`src/rtl/trie_lookup_engine.sv`:
```
// Multibit-trie longest-prefix lookup engine: walks a level-ordered bitmap trie in SRAM.
// Define TRIE_ROW_REG_EN to register the SRAM row before evaluation (one extra cycle per level).
module trie_lookup_engine #(
    parameter int ADDR_W  = 32,
    parameter int STRIDE  = 4,
    parameter int CNT_W   = 8,
    parameter int RAM_AW  = 10,
    parameter int DRAM_AW = 10,
    parameter int RD_LAT  = 1,
    localparam int B      = 2**STRIDE,
    localparam int L      = ADDR_W / STRIDE,
    localparam int ROW_W  = 2*CNT_W + B,
    localparam int DEP_W  = $clog2(L) + 1
) (
    input  logic               i_clk,
    input  logic               i_rst,
    input  logic               i_start,
    input  logic [ADDR_W-1:0]  i_address,
    output logic               o_busy,
    output logic               o_sram_rd,
    output logic [RAM_AW-1:0]  o_next_sram_row,
    input  logic [ROW_W-1:0]   i_sram_row_data,
    output logic [DRAM_AW-1:0] o_dram_address,
    output logic               o_done,
    output logic               o_err,
    output logic [DEP_W-1:0]   o_depth
);
`ifdef TRIE_ROW_REG_EN
    localparam int WAIT_CYC = RD_LAT;
`else
    localparam int WAIT_CYC = RD_LAT - 1;
`endif
    localparam int WCNT_W = $clog2(WAIT_CYC + 1) + 1;

    typedef enum logic [2:0] {S_IDLE, S_ISSUE, S_WAIT, S_EVAL, S_DONE} state_t;

    state_t               r_state, w_next_state;
    logic [ADDR_W-1:0]    r_key;
    logic [DEP_W-1:0]     r_level;
    logic [WCNT_W-1:0]    r_wait;
    logic                 r_busy, r_sram_rd, r_done, r_err;
    logic [RAM_AW-1:0]    r_next_row;
    logic [DRAM_AW-1:0]   r_dram;
    logic [DEP_W-1:0]     r_depth;
    logic [ROW_W-1:0]     w_row;
    logic [STRIDE-1:0]    w_idx;
    logic [B-1:0]         w_bitmap;
    logic [CNT_W-1:0]     w_leaf_prefix, w_child_prefix;
    logic [STRIDE:0]      w_ones, w_zeros;
    logic                 w_bit, w_last, w_overflow;
    logic [RAM_AW:0]      w_child_row;
    logic [CNT_W:0]       w_leaf_sum;

`ifdef TRIE_ROW_REG_EN
    logic [ROW_W-1:0]     r_row;

    // Row capture register; EVAL reads the row one cycle after it arrives.
    always_ff @(posedge i_clk or posedge i_rst) begin
        if (i_rst) begin
            r_row <= '0;
        end else begin
            r_row <= i_sram_row_data;
        end
    end
    assign w_row = r_row;
`else
    assign w_row = i_sram_row_data;
`endif

    // Level evaluation: field split, selected bit, prefix counts before idx, child/leaf sums.
    always_comb begin
        w_idx          = r_key[ADDR_W-1 -: STRIDE];
        w_bitmap       = w_row[B-1:0];
        w_leaf_prefix  = w_row[B +: CNT_W];
        w_child_prefix = w_row[B+CNT_W +: CNT_W];
        w_bit          = w_bitmap[STRIDE'(B-1) - w_idx];
        w_ones         = '0;
        for (int j = 0; j < B; j++) begin
            if (j < int'(w_idx)) begin
                w_ones = w_ones + (STRIDE+1)'(w_bitmap[B-1-j]);
            end else begin
                w_ones = w_ones;
            end
        end
        w_zeros     = {1'b0, w_idx} - w_ones;
        w_child_row = (RAM_AW+1)'(w_child_prefix) + (RAM_AW+1)'(w_ones) + (RAM_AW+1)'(1'b1);
        w_leaf_sum  = (CNT_W+1)'(w_leaf_prefix) + (CNT_W+1)'(w_zeros);
        w_last      = (r_level == DEP_W'(L-1));
        w_overflow  = w_child_row[RAM_AW];
    end

    // Next-state logic.
    always_comb begin
        w_next_state = r_state;
        case (r_state)
            S_IDLE: begin
                if (i_start) w_next_state = S_ISSUE;
                else         w_next_state = S_IDLE;
            end
            S_ISSUE: begin
                if (WAIT_CYC == 0) w_next_state = S_EVAL;
                else               w_next_state = S_WAIT;
            end
            S_WAIT: begin
                if (r_wait == WCNT_W'(WAIT_CYC - 1)) w_next_state = S_EVAL;
                else                                 w_next_state = S_WAIT;
            end
            S_EVAL: begin
                if (w_bit && !w_last && !w_overflow) w_next_state = S_ISSUE;
                else                                 w_next_state = S_DONE;
            end
            S_DONE:  w_next_state = S_IDLE;
            default: w_next_state = S_IDLE;
        endcase
    end

    // State, walk context and registered outputs (outputs follow the state being entered).
    always_ff @(posedge i_clk or posedge i_rst) begin
        if (i_rst) begin
            r_state    <= S_IDLE;
            r_key      <= '0;
            r_level    <= '0;
            r_wait     <= '0;
            r_busy     <= 1'b0;
            r_sram_rd  <= 1'b0;
            r_done     <= 1'b0;
            r_err      <= 1'b0;
            r_next_row <= '0;
            r_dram     <= '0;
            r_depth    <= '0;
        end else begin
            r_state   <= w_next_state;
            r_busy    <= (w_next_state != S_IDLE);
            r_sram_rd <= (w_next_state == S_ISSUE);
            r_done    <= (w_next_state == S_DONE);
            case (r_state)
                S_IDLE: begin
                    if (i_start) begin
                        r_key      <= i_address;
                        r_level    <= '0;
                        r_next_row <= '0;
                    end
                end
                S_ISSUE: r_wait <= '0;
                S_WAIT:  r_wait <= r_wait + WCNT_W'(1);
                S_EVAL: begin
                    if (w_next_state == S_ISSUE) begin
                        r_key      <= r_key << STRIDE;
                        r_level    <= r_level + DEP_W'(1);
                        r_next_row <= w_child_row[RAM_AW-1:0];
                    end else begin
                        // Finishing on a set bit means last level or row overflow: malformed trie.
                        r_depth <= r_level + DEP_W'(1);
                        r_err   <= w_bit;
                        r_dram  <= w_bit ? DRAM_AW'(0) : DRAM_AW'(w_leaf_sum);
                    end
                end
                default: ;
            endcase
        end
    end

    assign o_busy          = r_busy;
    assign o_sram_rd       = r_sram_rd;
    assign o_next_sram_row = r_next_row;
    assign o_dram_address  = r_dram;
    assign o_done          = r_done;
    assign o_err           = r_err;
    assign o_depth         = r_depth;
endmodule

```
`config.mk`:
```
export PLATFORM = ihp-sg13g2
export DESIGN_NAME = trie_lookup_engine
export DESIGN_NICKNAME = d
export VERILOG_FILES = /design/src/rtl/trie_lookup_engine.sv
export SDC_FILE = /design/constraint.sdc
export NUM_CORES = 1
export LEC_CHECK = 0
export BUFFER_PORTS_ARGS = -buffer_cell sg13g2_buf_1
export CORE_ASPECT_RATIO = 1.4
export CORE_MARGIN = 30
export CORE_UTILIZATION = 30
export CTS_BUF_LIST = sg13g2_buf_8
export CTS_CLUSTER_DIAMETER = 150
export DETAILED_ROUTE_END_ITERATION = 7
export PLACE_DENSITY = 0.54
export SYNTH_ARGS = -nofsm -noshare
export SYNTH_HDL_FRONTEND = slang
export SYNTH_SLANG_ARGS = --single-unit
```
`constraint.sdc`:
```
create_clock -name i_clk -period 7.7 [get_ports i_clk]
set_input_delay 0.385 -clock i_clk [delete_from_list [all_inputs] [get_ports i_clk]]
set_output_delay 0.385 -clock i_clk [all_outputs]
set_load 0.005 [all_outputs]
```
# [Yosys cells after proc, flatten, opt, wreduce, memory -nomap -nowiden]
# Index checks and enable logic that the tools add are counted.
[totals] reg_bits=68 output_inout_bits=28 word_cells=99
[op_classes] addsub=21 order_cmp=16 eq_ne=8 muxes=32 bitwise=1 reduce_logical=10
[ops] cell="$add A5 B1 Y5" n=14
[ops] cell="$mux W5" n=14
[ops] cell="$mux W32" n=2
[ops] cell="$pmux W32 S2" n=1
[ops] cell="$lt A4 B4 Y1 const A" n=7
[ops] cell="$mux W10" n=2
[ops] cell="$pmux W10 S2" n=1
[ops] cell="$add A8 B5 Y9" n=2
[ops] cell="$lt A3 B4 Y1 const A" n=4
[ops] cell="$pmux W3 S4" n=1
[ops] cell="$add A9 B1 Y10 const B" n=1
[ops] cell="$mux W9" n=1
[ops] cell="$lt A1 B4 Y1 const A" n=2
[ops] cell="$lt A2 B4 Y1 const A" n=2
[ops] cell="$mux W4" n=2
[ops] cell="$pmux W4 S2" n=1
[ops] cell="$eq A3 B1 Y1 const B" n=2
[ops] cell="$eq A3 B2 Y1 const B" n=2
[ops] cell="$lt A4 B5 Y1 const B" n=1
[ops] cell="$sub A4 B5 Y5" n=1
[ops] cell="$add A4 B1 Y4 const B" n=1
[ops] cell="$bmux W1 S4" n=1
[ops] cell="$eq A4 B3 Y1 const B" n=1
[ops] cell="$mux W1" n=4
[ops] cell="other kinds (15)" n=18

# [Logic depth before layout (Yosys ltp)]
# Gate-level depths: netlist of the first run.
[depth] ltp_word=34 ltp_mapped=22 depth_no_buf=16

# [Worst setup path after synthesis of the first run]
# Ideal clock, no wire load.
[synth_timing] path_type="input -> register" from="in i_sram_row_data[12]" to="reg r_dram[6] (netlist: o_dram_address[6])" t_arrival_ps=2976 path_slack_ps=4592 stages=20 path_buffers=4 path_cell_list="buf_1 o21ai_1 a221oi_1 xnor2_1 xor2_1 buf_8 xnor2_1 mux2_2 a21o_2 a221oi_1 o21ai_1 buf_2 a21o_1 a221oi_1 o21ai_1 nand2_2 buf_8 mux2_1 a21oi_1 nand4_1"
[synth_via] elab_chain_len=27 elab_cells_between_ends=36 cone_classes="14 x add/sub; 1 x eq/ne; 17 x mux; 1 x bitwise; 3 x reduce/logical"
[synth_lines] element="from (decl)" line_no="22" rtl="input logic [ROW_W-1:0] i_sram_row_data,"
[synth_lines] element="$add A5 B1 Y5" line_no="80" rtl="w_ones = w_ones + (STRIDE+1)'(w_bitmap[B-1-j]);"
[synth_lines] element="$mux W5" line_no="79" rtl="if (j < int'(w_idx)) begin"
[synth_lines] element="$add A5 B1 Y5" line_no="80"
[synth_lines] element="$mux W5" line_no="79"
[synth_lines] element="$add A5 B1 Y5" line_no="80"
[synth_lines] element="$mux W5" line_no="79"
[synth_lines] element="$add A5 B1 Y5" line_no="80"
[synth_lines] element="$mux W5" line_no="79"
[synth_lines] element="[11 not listed]"
[synth_lines] element="$mux W5" line_no="79"
[synth_lines] element="$add A5 B1 Y5" line_no="80"
[synth_lines] element="$mux W5" line_no="79"
[synth_lines] element="$add A5 B1 Y5" line_no="80"
[synth_lines] element="$mux W5" line_no="79"
[synth_lines] element="$sub A4 B5 Y5" line_no="85" rtl="w_zeros = {1'b0, w_idx} - w_ones;"
[synth_lines] element="$add A8 B5 Y9" line_no="87" rtl="w_leaf_sum = (CNT_W+1)'(w_leaf_prefix) + (CNT_W+1)'(w_zeros);"
[synth_lines] element="$mux W9" line_no="155" rtl="r_dram <= w_bit ? DRAM_AW'(0) : DRAM_AW'(w_leaf_sum);"
[synth_lines] element="to (signal assigned)" line_no="155"
[synth_lines] element="to (decl)" line_no="43" rtl="logic [DRAM_AW-1:0] r_dram;"
# Several ways; a longest one is shown, not always the timed one. The select of a mux whose other input is x is not followed.
# A chain may end at the register's enable or synchronous reset.

# [Worst setup path after layout of the first run]
[layout_timing] from="reg r_key[29]" to="reg r_dram[5] (netlist: o_dram_address[5])"
[layout_via] elab_chain_len=33 elab_cells_between_ends=57 cone_classes="17 x add/sub; 15 x order compare; 1 x eq/ne; 20 x mux; 1 x bitwise; 3 x reduce/logical"
[layout_lines] element="from (decl)" line_no="38" rtl="logic [ADDR_W-1:0] r_key;"
[layout_lines] element="from (signal assigned)" line_no="139" rtl="r_key <= i_address;"
[layout_lines] element="from (signal assigned)" line_no="148" rtl="r_key <= r_key << STRIDE;"
[layout_lines] element="$lt A1 B4 Y1" line_no="79"
[layout_lines] element="$mux W1" line_no="79"
[layout_lines] element="$add A5 B1 Y5" line_no="80"
[layout_lines] element="$mux W5" line_no="79"
[layout_lines] element="$add A5 B1 Y5" line_no="80"
[layout_lines] element="$mux W5" line_no="79"
[layout_lines] element="$add A5 B1 Y5" line_no="80"
[layout_lines] element="$mux W5" line_no="79"
[layout_lines] element="[17 not listed]"
[layout_lines] element="$mux W5" line_no="79"
[layout_lines] element="$add A5 B1 Y5" line_no="80"
[layout_lines] element="$mux W5" line_no="79"
[layout_lines] element="$add A5 B1 Y5" line_no="80"
[layout_lines] element="$mux W5" line_no="79"
[layout_lines] element="$sub A4 B5 Y5" line_no="85"
[layout_lines] element="$add A8 B5 Y9" line_no="87"
[layout_lines] element="$mux W9" line_no="155"
# Several ways; a longest one is shown, not always the timed one. The select of a mux whose other input is x is not followed.

==> out/metrics.csv, run 1 <==
metric,value,unit
hold endpoint,o_depth[2]$_DFFE_PP0P_,
Final Routed Wirelength,21.6,mm
Max clock buf depth,2,
R2R Setup Slk,4.05,ns
IO Count,95,
worst-margin pin slew,0.433,ns
Initial Util,0.303,
yosys warns,1,
"area leader, netlist",dfrbpq_1,
Hold Crit Depth,2,
FP Rows,55,
setup TNS,0,ns
Slew headroom,0.827,
WL/cell,26.9,um
unrepaired setup endpoints after global routing,false,
total clock buffers created by CTS,17,
largest net degree at the start of global routing,17,
core area,0.0310,mm2
pins over their fanout limit,1,
H-tree depth,4,
worst path required time,7.80,ns
count of final setup violators,0,
post-synthesis sequential area ratio,0.339,
Detail Route Antenna Nets,0,
port buffer count,92,
Cell variety after synth,39,
final net count,858,
root buf cell,buf_8,
Die W,210,um
wire length on Metal2,12.3,mm
total clock sinks,65,
post-cts resize count,0,
crit path kind,reg2reg,
share of layout cells above drive strength 1,0.0386,
Clock transition at path regs,0.03,ns
post-synthesis cell area,0.00940,mm2
hpwl dp,17.9,mm
Reg2Reg Depth,21,
"top cells by area, synth","dfrbpq_1, o21ai_1, nand2_1, xnor2_1, a21oi_1",
Final period util,0.473,
GR Util All Layers,0.0509,
post-synth top area share,0.339,
Critical Path AT,3.74,ns
Post-Synthesis Cells,690,
Metal4 wire len,312,um
R2R Path End,o_dram_address[5]$_DFFE_PP0P_,
cts hold-fix bufs,0,
failing checks,fanout limit,
number of global-route vias before repair,5027,
via count,4899,
die area,0.0565,mm2
CP Capture Type,flop,
Die Span Y,269,um
# diodes,0,
GRT overflow,0,
Tap Cells,0,
first-pass GRT wire length,33.2,mm
TritonCTS clock tree,done,
postcts setup bufs,0,
Hold Fails Final Rpt,0,
Syn Area/Cell,13.6,um2
"Slew Viols, Final",0,
DR vias/cell,6.09,
status,finished with violations,
Seq cells post-synth,65,
Worst Skew,0.00648,ns
RR Startpoint,r_key[29]$_DFFE_PP0P_,
type of origin of the critical path,flop,
DRT Pass-1 Iters,4,
min-delay src,o_depth[2]$_DFFE_PP0P_,
Metal3 wire len,9.01,mm
DRC viols,0,
later-pin clock latency in the skew report,0.23,ns
initial antenna violation count,0,
Placer Congestion,0.512,
class of the worst hold path,reg2reg,
Max-cap violations,0,
CP Max Fanout,8,
initial DRC count,234,
fmax,274,MHz
P&R area growth vs syn,9.82,%
min Tclk post-route,3.65,ns
-- critical path, cell delays in order, from the launching register on --
cell	delay, ns
dfrbpq_1	0.23
buf_1	0.17
buf_1	0.16
buf_1	0.21
or2_1	0.15
nor2_1	0.04
a22oi_1	0.11
buf_1	0.20
xnor2_1	0.33
nand2_1	0.11
mux2_2	0.16
a21o_2	0.15
a221oi_1	0.18
o21ai_1	0.20
a21o_1	0.17
a221oi_1	0.20
o21ai_1	0.18
nand2_2	0.07
buf_1	0.17
nor3_2	0.08
nor4_2	0.14
nand4_1	0.11
-- worst max-delay path by stage --
| stage | startpoint | to | slack, ns | cells after the start |
|---|---|---|---|---|
| after floorplan | i_sram_row_data[12] | o_dram_address[6]$_DFFE_PP0P_ | 4.59 | 20 |
| after global placement | r_key[31]$_DFFE_PP0P_ | o_next_sram_row[7]$_DFFE_PP0P_ | 4.15 | 17 |
| final | r_key[29]$_DFFE_PP0P_ | o_dram_address[5]$_DFFE_PP0P_ | 4.05 | 21 |
| after detailed placement | r_key[29]$_DFFE_PP0P_ | o_dram_address[5]$_DFFE_PP0P_ | 4.09 | 21 |
| after global routing | r_key[29]$_DFFE_PP0P_ | o_dram_address[5]$_DFFE_PP0P_ | 3.65 | 21 |
| after CTS | r_key[31]$_DFFE_PP0P_ | o_dram_address[5]$_DFFE_PP0P_ | 4.05 | 20 |
-- per-layer routing --
layer	global-route usage	part of all wire	vias up
Metal5	0	0.000092	-
Metal4	0	0.014	2
Metal3	0.0757	0.42	57
Metal2	0.134	0.57	2216
Metal1	-	-	2624
-- registers in the layout, summed over array words and instances (netlist names) --
signal           cells
r_state              2
r_key               32
o_err                1
o_depth              4
o_busy               1
o_done               1
r_wait               1
r_level              4
o_dram_address       9
o_next_sram_row      9
o_sram_rd            1
-- through the flow --
stage,util,instances,hold WS (ns),setup WS (ns),cell area (um2)
after global routing,0.333,804,0.289,3.65,10300
after global placement,0.317,772,0.269,4.15,9840
after detailed placement,0.317,772,0.275,4.09,9840
final,0.333,804,0.281,4.05,10300
after floorplan,-,691,0.262,4.59,9410
after CTS,0.333,804,0.283,4.05,10300
-- synth_stat cells (all sizes together) --
master,number
mux4,3
and3,16
nor2b,6
o21ai,78
a21o,21
or3,4
nor2,38
xor2,11
tielo,1
a221oi,10
and4,6
mux2,15
dfrbpq,65
nor4,9
or2,10
inv,31
xnor2,37
or4,1
buf,62
nand3b,3
nand2b,6
nor3,24
and2,38
nand2,96
a22oi,11
nand4,7
nand3,30
a21oi,51
-- final cells by class --
class,count,area [um2]
Clock buffer,17,401
Clock inverter,15,81.6
Fill cell,2179,20700
Inverter,31,169
Multi-Input combinational cell,531,5440
Sequential cell,65,3180
Tie cell,2,14.5
Timing Repair Buffer,143,1040
-- cells by family after synthesis --
logic type	count (synthesis)	share of synthesized area
AO/OA/AOI/OAI	171	0.182
XOR/XNOR	48	0.0741
buffers and inverters	93	0.0822
flip-flops	65	0.339
multiplexers	18	0.0417
other	1	0.000772
AND/OR/NAND/NOR	294	0.280
-- cell usage in the layout (no fill, tap or decap), types with 20 or more instances in the layout --
master    instances
nand3_1          30
a21oi_1          49
nor2_1           37
inv_1            46
buf_1           143
and2_1           38
a21o_1           20
xnor2_1          37
dfrbpq_1         65
o21ai_1          78
nand2_1          95
nor3_1           21
Power of run 1 is left out: the tool's default activity adds up to more than one toggle a clock period on the data nets, which glitch-free logic cannot reach.
==> inputs of run 2 (changes only) <==
--- a/config.mk
+++ b/config.mk
@@ -5,6 +5,7 @@
 export SDC_FILE = /design/constraint.sdc
 export NUM_CORES = 1
 export LEC_CHECK = 0
+export ABC_AREA = 1
 export BUFFER_PORTS_ARGS = -buffer_cell sg13g2_buf_1
 export CORE_ASPECT_RATIO = 1.4
 export CORE_MARGIN = 30
@@ -12,7 +13,7 @@
 export CTS_BUF_LIST = sg13g2_buf_8
 export CTS_CLUSTER_DIAMETER = 150
 export DETAILED_ROUTE_END_ITERATION = 7
-export PLACE_DENSITY = 0.54
+export PLACE_DENSITY = 0.56
 export SYNTH_ARGS = -nofsm -noshare
 export SYNTH_HDL_FRONTEND = slang
 export SYNTH_SLANG_ARGS = --single-unit
==> constraint.sdc (replaced) <==
create_clock -name i_clk -period 3.6 [get_ports i_clk]
set_input_delay 0.18 -clock i_clk [delete_from_list [all_inputs] [get_ports i_clk]]
set_output_delay 0.18 -clock i_clk [all_outputs]
set_load 0.005 [all_outputs]
==> run 2 against run 1 <==
Net effect: the run still ends with fanout limit unresolved; area after synthesis decreased by 19%; final cell count down 6.5%; sequential cell count did not move; synthesized cell count down 15%; critical endpoint is now o_dram_address[8]$_DFFE_PP0P_; fmax grew 1.8%; utilization increased by 3.4 points; critical path depth rose by 15; clock skew decreased by 0.0027 ns; highest routed layer is now Metal4.
==> out/metrics.csv, run 2 <==
metric,value,unit
FP Rows,49,
Worst Skew,0.00380,ns
"leading cell type in the layout, fill and taps excluded",buf_1,
GRT overflow,0,
Final Routed Wirelength,18.8,mm
WL/cell,25.0,um
Hold Fails Final Rpt,0,
# diodes,0,
port buffer count,92,
crit path launch,r_key[30]$_DFFE_PP0P_,
"top cells by area, synth","dfrbpq_1, o21ai_1, nand2_1, nand3_1, inv_1",
count of final setup violators,0,
Slew headroom,0.879,
post-synth top area share,0.418,
max reg flops,32,
Max clock buf depth,2,
largest net degree at the start of global routing,17,
core area,0.0249,mm2
crit path kind,reg2reg,
unrepaired setup endpoints after global routing,true,
max incr delay on CP,0.19,ns
total clock sinks,65,
total clock buffers created by CTS,17,
Die Span Y,249,um
H-tree depth,4,
first-pass GRT wire length,27.9,mm
DR vias/cell,5.64,
Cell variety after synth,29,
R2R Setup Slk,0.02,ns
CP Max Fanout,7,
Top reg by flops,r_key,
P&R area growth vs syn,20.0,%
Max-cap violations,0,
setup TNS,0,ns
GR Util All Layers,0.0513,
"Slew Viols, Final",0,
master of the slowest instance on the critical path,dfrbpq_2,
crit path to,o_dram_address[8]$_DFFE_PP0P_,
cts hold-fix bufs,0,
TritonCTS clock tree,done,
post-synthesis sequential area ratio,0.418,
most common cell in the synthesized netlist,nand2_1,
commonest register cell after synthesis,dfrbpq_1,
type of origin of the critical path,flop,
Tap Cells,0,
DRC viols,0,
"commonest cells after routing, fill and taps aside","buf_1, o21ai_1, nand2_1",
initial antenna violation count,0,
via count,4241,
Final period util,0.995,
final core occ,0.367,
Post-Synthesis Cells,585,
Seq cells post-synth,65,
class of the worst hold path,in2reg,
Die W,195,um
"area leader, netlist",dfrbpq_1,
die area,0.0484,mm2
CP Capture Type,flop,
Initial Util,0.306,
failing checks,fanout limit,
status,finished with violations,
most frequent cell on the critical path,nand3_1,
RR Startpoint,r_key[30]$_DFFE_PP0P_,
post-synthesis cell area,0.00762,mm2
Placer Congestion,0.516,
DRT Pass-1 Iters,4,
Post-synth top cells,"nand2_1, o21ai_1, inv_1, dfrbpq_1, nand3_1",
final std cells w/o fill,752,
Critical Path AT,3.68,ns
placed insts,690,
R2R Path End,o_dram_address[8]$_DFFE_PP0P_,
worst-margin pin slew,0.302,ns
share of layout cells above drive strength 1,0.0971,
number of global-route vias before repair,4181,
yosys warns,1,
min Tclk post-route,3.58,ns
Detail Route Antenna Nets,0,
pins over their fanout limit,1,
fmax,279,MHz
Clock transition at path regs,0.03,ns
later-pin clock latency in the skew report,0.23,ns
Syn Area/Cell,13.0,um2
hold_ws,0.123,ns
final net count,806,
worst path required time,3.70,ns
hpwl dp,15.2,mm
Reg2Reg Depth,36,
root buf cell,buf_8,
IO Count,95,
initial DRC count,216,
[run 2: cell types whose count changed in the layout (fill, tap and decap cells not counted), sizes merged, moves of 24 or more]
cell and change:
and2 -36, nand2b +24, inv +39, nand2 +36, nand3 +26
[run 2: worst max-delay path, delay by kind of cell (launching register included)]
kind	cells	cell delay, ns
simple gates	33	2.90
flops	1	0.19
buf+inv	1	0.11
compound gates	2	0.23
[run 2: per-stage QoR]
step	cell area [um2]	worst slack (ns)
6_report	9140	0.0182
5_1_grt	9140	-0.309
3_3_place_gp	8350	0.191
4_1_cts	8850	0.0105
3_5_place_dp	8350	0.00287
2_1_floorplan	7630	0.494
[run 2: area by class of cell]
cell class,count,area [um2]
Clock buffer,17,401
Multi-Input combinational cell,424,3910
Sequential cell,65,3190
Timing Repair Buffer,159,1160
Clock inverter,15,81.6
Inverter,70,386
Fill cell,1682,15800
Tie cell,2,14.5
[run 2: worst min-delay path by stage]
stage / from / to / cells after the start
global route: i_address[0] / r_key[0]$_DFFE_PP0P_ / 3
global placement: r_key[27]$_DFFE_PP0P_ / r_key[27]$_DFFE_PP0P_ / 2
finish: i_address[2] / r_key[2]$_DFFE_PP0P_ / 3
CTS: i_address[3] / r_key[3]$_DFFE_PP0P_ / 3
detailed placement: r_key[27]$_DFFE_PP0P_ / r_key[27]$_DFFE_PP0P_ / 2
floorplan: r_key[4]$_DFFE_PP0P_ / r_key[4]$_DFFE_PP0P_ / 2
[run 2: metal layers]
| metal | wire length (um) | track usage |
|---|---|---|
| Metal2 | 11400 | 0.145 |
| Metal5 | 0 | 0 |
| Metal4 | 384 | 0 |
| Metal3 | 7030 | 0.0696 |
[run 2: cells by family (layout without fill, tap and decap cells)]
logic type,count (synthesis),count (layout),share of synthesized area
AND/OR/NAND/NOR,268,268,0.296
AO/OA/AOI/OAI,133,133,0.161
buffers and inverters,95,261,0.0788
flip-flops,65,65,0.418
XOR/XNOR,21,21,0.0400
multiplexers,2,2,0.00476
other,1,2,0.000953
[run 2: timing repair]
item,in CTS,in global routing
pin swaps,1,33
gates resized for setup,1,22
setup buffers,1,29
endpoints found under the setup margin,1,13
Power of run 2 is left out for the same reason.
==> inputs of run 3 (changes only) <==
--- a/config.mk
+++ b/config.mk
@@ -7,13 +7,12 @@
 export LEC_CHECK = 0
 export ABC_AREA = 1
 export BUFFER_PORTS_ARGS = -buffer_cell sg13g2_buf_1
-export CORE_ASPECT_RATIO = 1.4
 export CORE_MARGIN = 30
-export CORE_UTILIZATION = 30
+export CORE_UTILIZATION = 50
 export CTS_BUF_LIST = sg13g2_buf_8
 export CTS_CLUSTER_DIAMETER = 150
 export DETAILED_ROUTE_END_ITERATION = 7
-export PLACE_DENSITY = 0.56
+export PLACE_DENSITY = 0.81
 export SYNTH_ARGS = -nofsm -noshare
 export SYNTH_HDL_FRONTEND = slang
 export SYNTH_SLANG_ARGS = --single-unit
==> run 3 against run 2 <==
Net effect: the run still ends with fanout limit unresolved; worst hold slack improved by 0.0038 ns; utilization grew 24 points; non-clock buffer count down 9; critical path depth fell by 3; count of clock-buffer cells in the layout stayed put; register-to-register slack about the same.
==> out/metrics.csv, run 3 (synthesized netlist as in run 2, its figures left out) <==
metric,value,unit
pins over their fanout limit,1,
later-pin clock latency in the skew report,0.23,ns
R2R Path End,o_dram_address[8]$_DFFE_PP0P_,
unrepaired setup endpoints after global routing,true,
"CP delay by family, top",simple AND/OR/NAND/NOR gates,
failing checks,fanout limit,
max incr delay on CP,0.20,ns
DR vias/cell,5.67,
H-tree depth,4,
most frequent cell on the critical path,nand3_1,
P&R area growth vs syn,19.2,%
RR Startpoint,r_key[30]$_DFFE_PP0P_,
"commonest cells after routing, fill and taps aside","buf_1, o21ai_1, nand2_1",
"Slew Viols, Final",0,
worst-margin pin slew,0.310,ns
TritonCTS clock tree,done,
GR Util All Layers,0.0686,
Hold Fails Final Rpt,0,
Critical Path AT,3.67,ns
first-pass GRT wire length,26.5,mm
share of layout cells above drive strength 1,0.0983,
crit path to,o_dram_address[8]$_DFFE_PP0P_,
Detail Route Antenna Nets,0,
min Tclk post-route,3.58,ns
R2R Setup Slk,0.02,ns
Top reg by flops,r_key,
Placer Congestion,0.540,
Max clock buf depth,2,
CP Max Fanout,8,
type of origin of the critical path,flop,
Final period util,0.994,
total number of cells along the worst setup path,33,
status,finished with violations,
initial antenna violation count,0,
Max-cap violations,0,
total clock buffers created by CTS,17,
hpwl dp,14.3,mm
crit path launch,r_key[30]$_DFFE_PP0P_,
initial DRC count,300,
Tap Cells,0,
Initial Util,0.513,
crit path kind,reg2reg,
"leading cell type in the layout, fill and taps excluded",buf_1,
Final WS setup,0.0221,ns
final net count,797,
final core occ,0.611,
total clock sinks,65,
DRC viols,0,
die area,0.0337,mm2
Crit path buffers/inverters,4,
core area,0.0149,mm2
max reg flops,32,
Reg2Reg Depth,33,
FP Rows,32,
DRT Pass-1 Iters,4,
Final Routed Wirelength,17.4,mm
worst path required time,3.69,ns
Slew headroom,0.876,
number of global-route vias before repair,4114,
Filler cells,809,
WL/cell,23.4,um
master of the slowest instance on the critical path,xnor2_1,
fmax,279,MHz
DP Worst Slack,-0.0333,ns
placed insts,691,
via count,4216,
Worst Skew,0.00781,ns
IO Count,95,
Clock transition at path regs,0.03,ns
GRT overflow,0,
CP Capture Type,flop,
largest net degree at the start of global routing,17,
port buffer count,92,
Die W,183,um
count of final setup violators,0,
root buf cell,buf_8,
# diodes,0,
Die Span Y,183,um
final std cells w/o fill,743,
class of the worst hold path,in2reg,
==> run 3: cell count changes in the layout (fill, tap and decap cells not counted) <==
cell and change:
buf_4 -1, buf_1 -9, nor2b_2 +1, dfrbpq_1 -1
nand2_2 -1, dfrbpq_2 +1, nand2_1 +1, nor2_2 -1
nor2b_1 -1, buf_8 +1, nor2_1 +1
==> run 3: metal layers <==
layer	wire, um	global-route usage
Metal5	0	0
Metal3	6980	0.0997
Metal2	9900	0.184
Metal4	528	0
==> run 3: worst reg2reg max path, delay by kind of cell, from the launching register on <==
| family | cells | stage delay, ns |
|---|---|---|
| buf+inv | 4 | 0.44 |
| simple gates | 23 | 2.03 |
| compound gates | 3 | 0.28 |
| flops | 1 | 0.19 |
| xor+xnor | 3 | 0.51 |
==> run 3: repair_timing <==
action                                  in CTS  in global routing
endpoints found under the hold margin        0                  0
gates resized for setup                      1                 25
pin swaps                                    0                 30
setup buffers                                2                 19
endpoints found under the setup margin       3                 12
hold buffers                                 0                  0
==> run 3: area by class of cell <==
class	count	area [um2]	share of cell area
Multi-Input combinational cell	424	3900	0.430
Clock buffer	17	401	0.0441
Timing Repair Buffer	150	1110	0.122
Clock inverter	15	81.6	0.00899
Inverter	70	386	0.0425
Tie cell	2	14.5	0.00160
Sequential cell	65	3190	0.351
==> run 3: worst min-delay path by stage <==
| stage | startpoint | to | depth (start not counted) |
|---|---|---|---|
| 6_report | i_address[3] | r_key[3]$_DFFE_PP0P_ | 3 |
| 5_1_grt | i_address[2] | r_key[2]$_DFFE_PP0P_ | 3 |
| 4_1_cts | i_address[3] | r_key[3]$_DFFE_PP0P_ | 3 |
| 3_5_place_dp | r_key[19]$_DFFE_PP0P_ | r_key[19]$_DFFE_PP0P_ | 2 |
| 3_3_place_gp | r_key[25]$_DFFE_PP0P_ | r_key[25]$_DFFE_PP0P_ | 2 |
| 2_1_floorplan | r_key[4]$_DFFE_PP0P_ | r_key[4]$_DFFE_PP0P_ | 2 |
==> run 3: stage by stage <==
stage / setup TNS (ns) / area, um2 / hold slack [ns]
floorplan: 0 / 7630 / 0.265
global placement: 0 / 8350 / 0.276
detailed placement: -0.0389 / 8350 / 0.278
CTS: 0 / 8850 / 0.119
global route: -2.17 / 9080 / 0.130
finish: 0 / 9080 / 0.127
Power of run 3 is left out for the same reason.
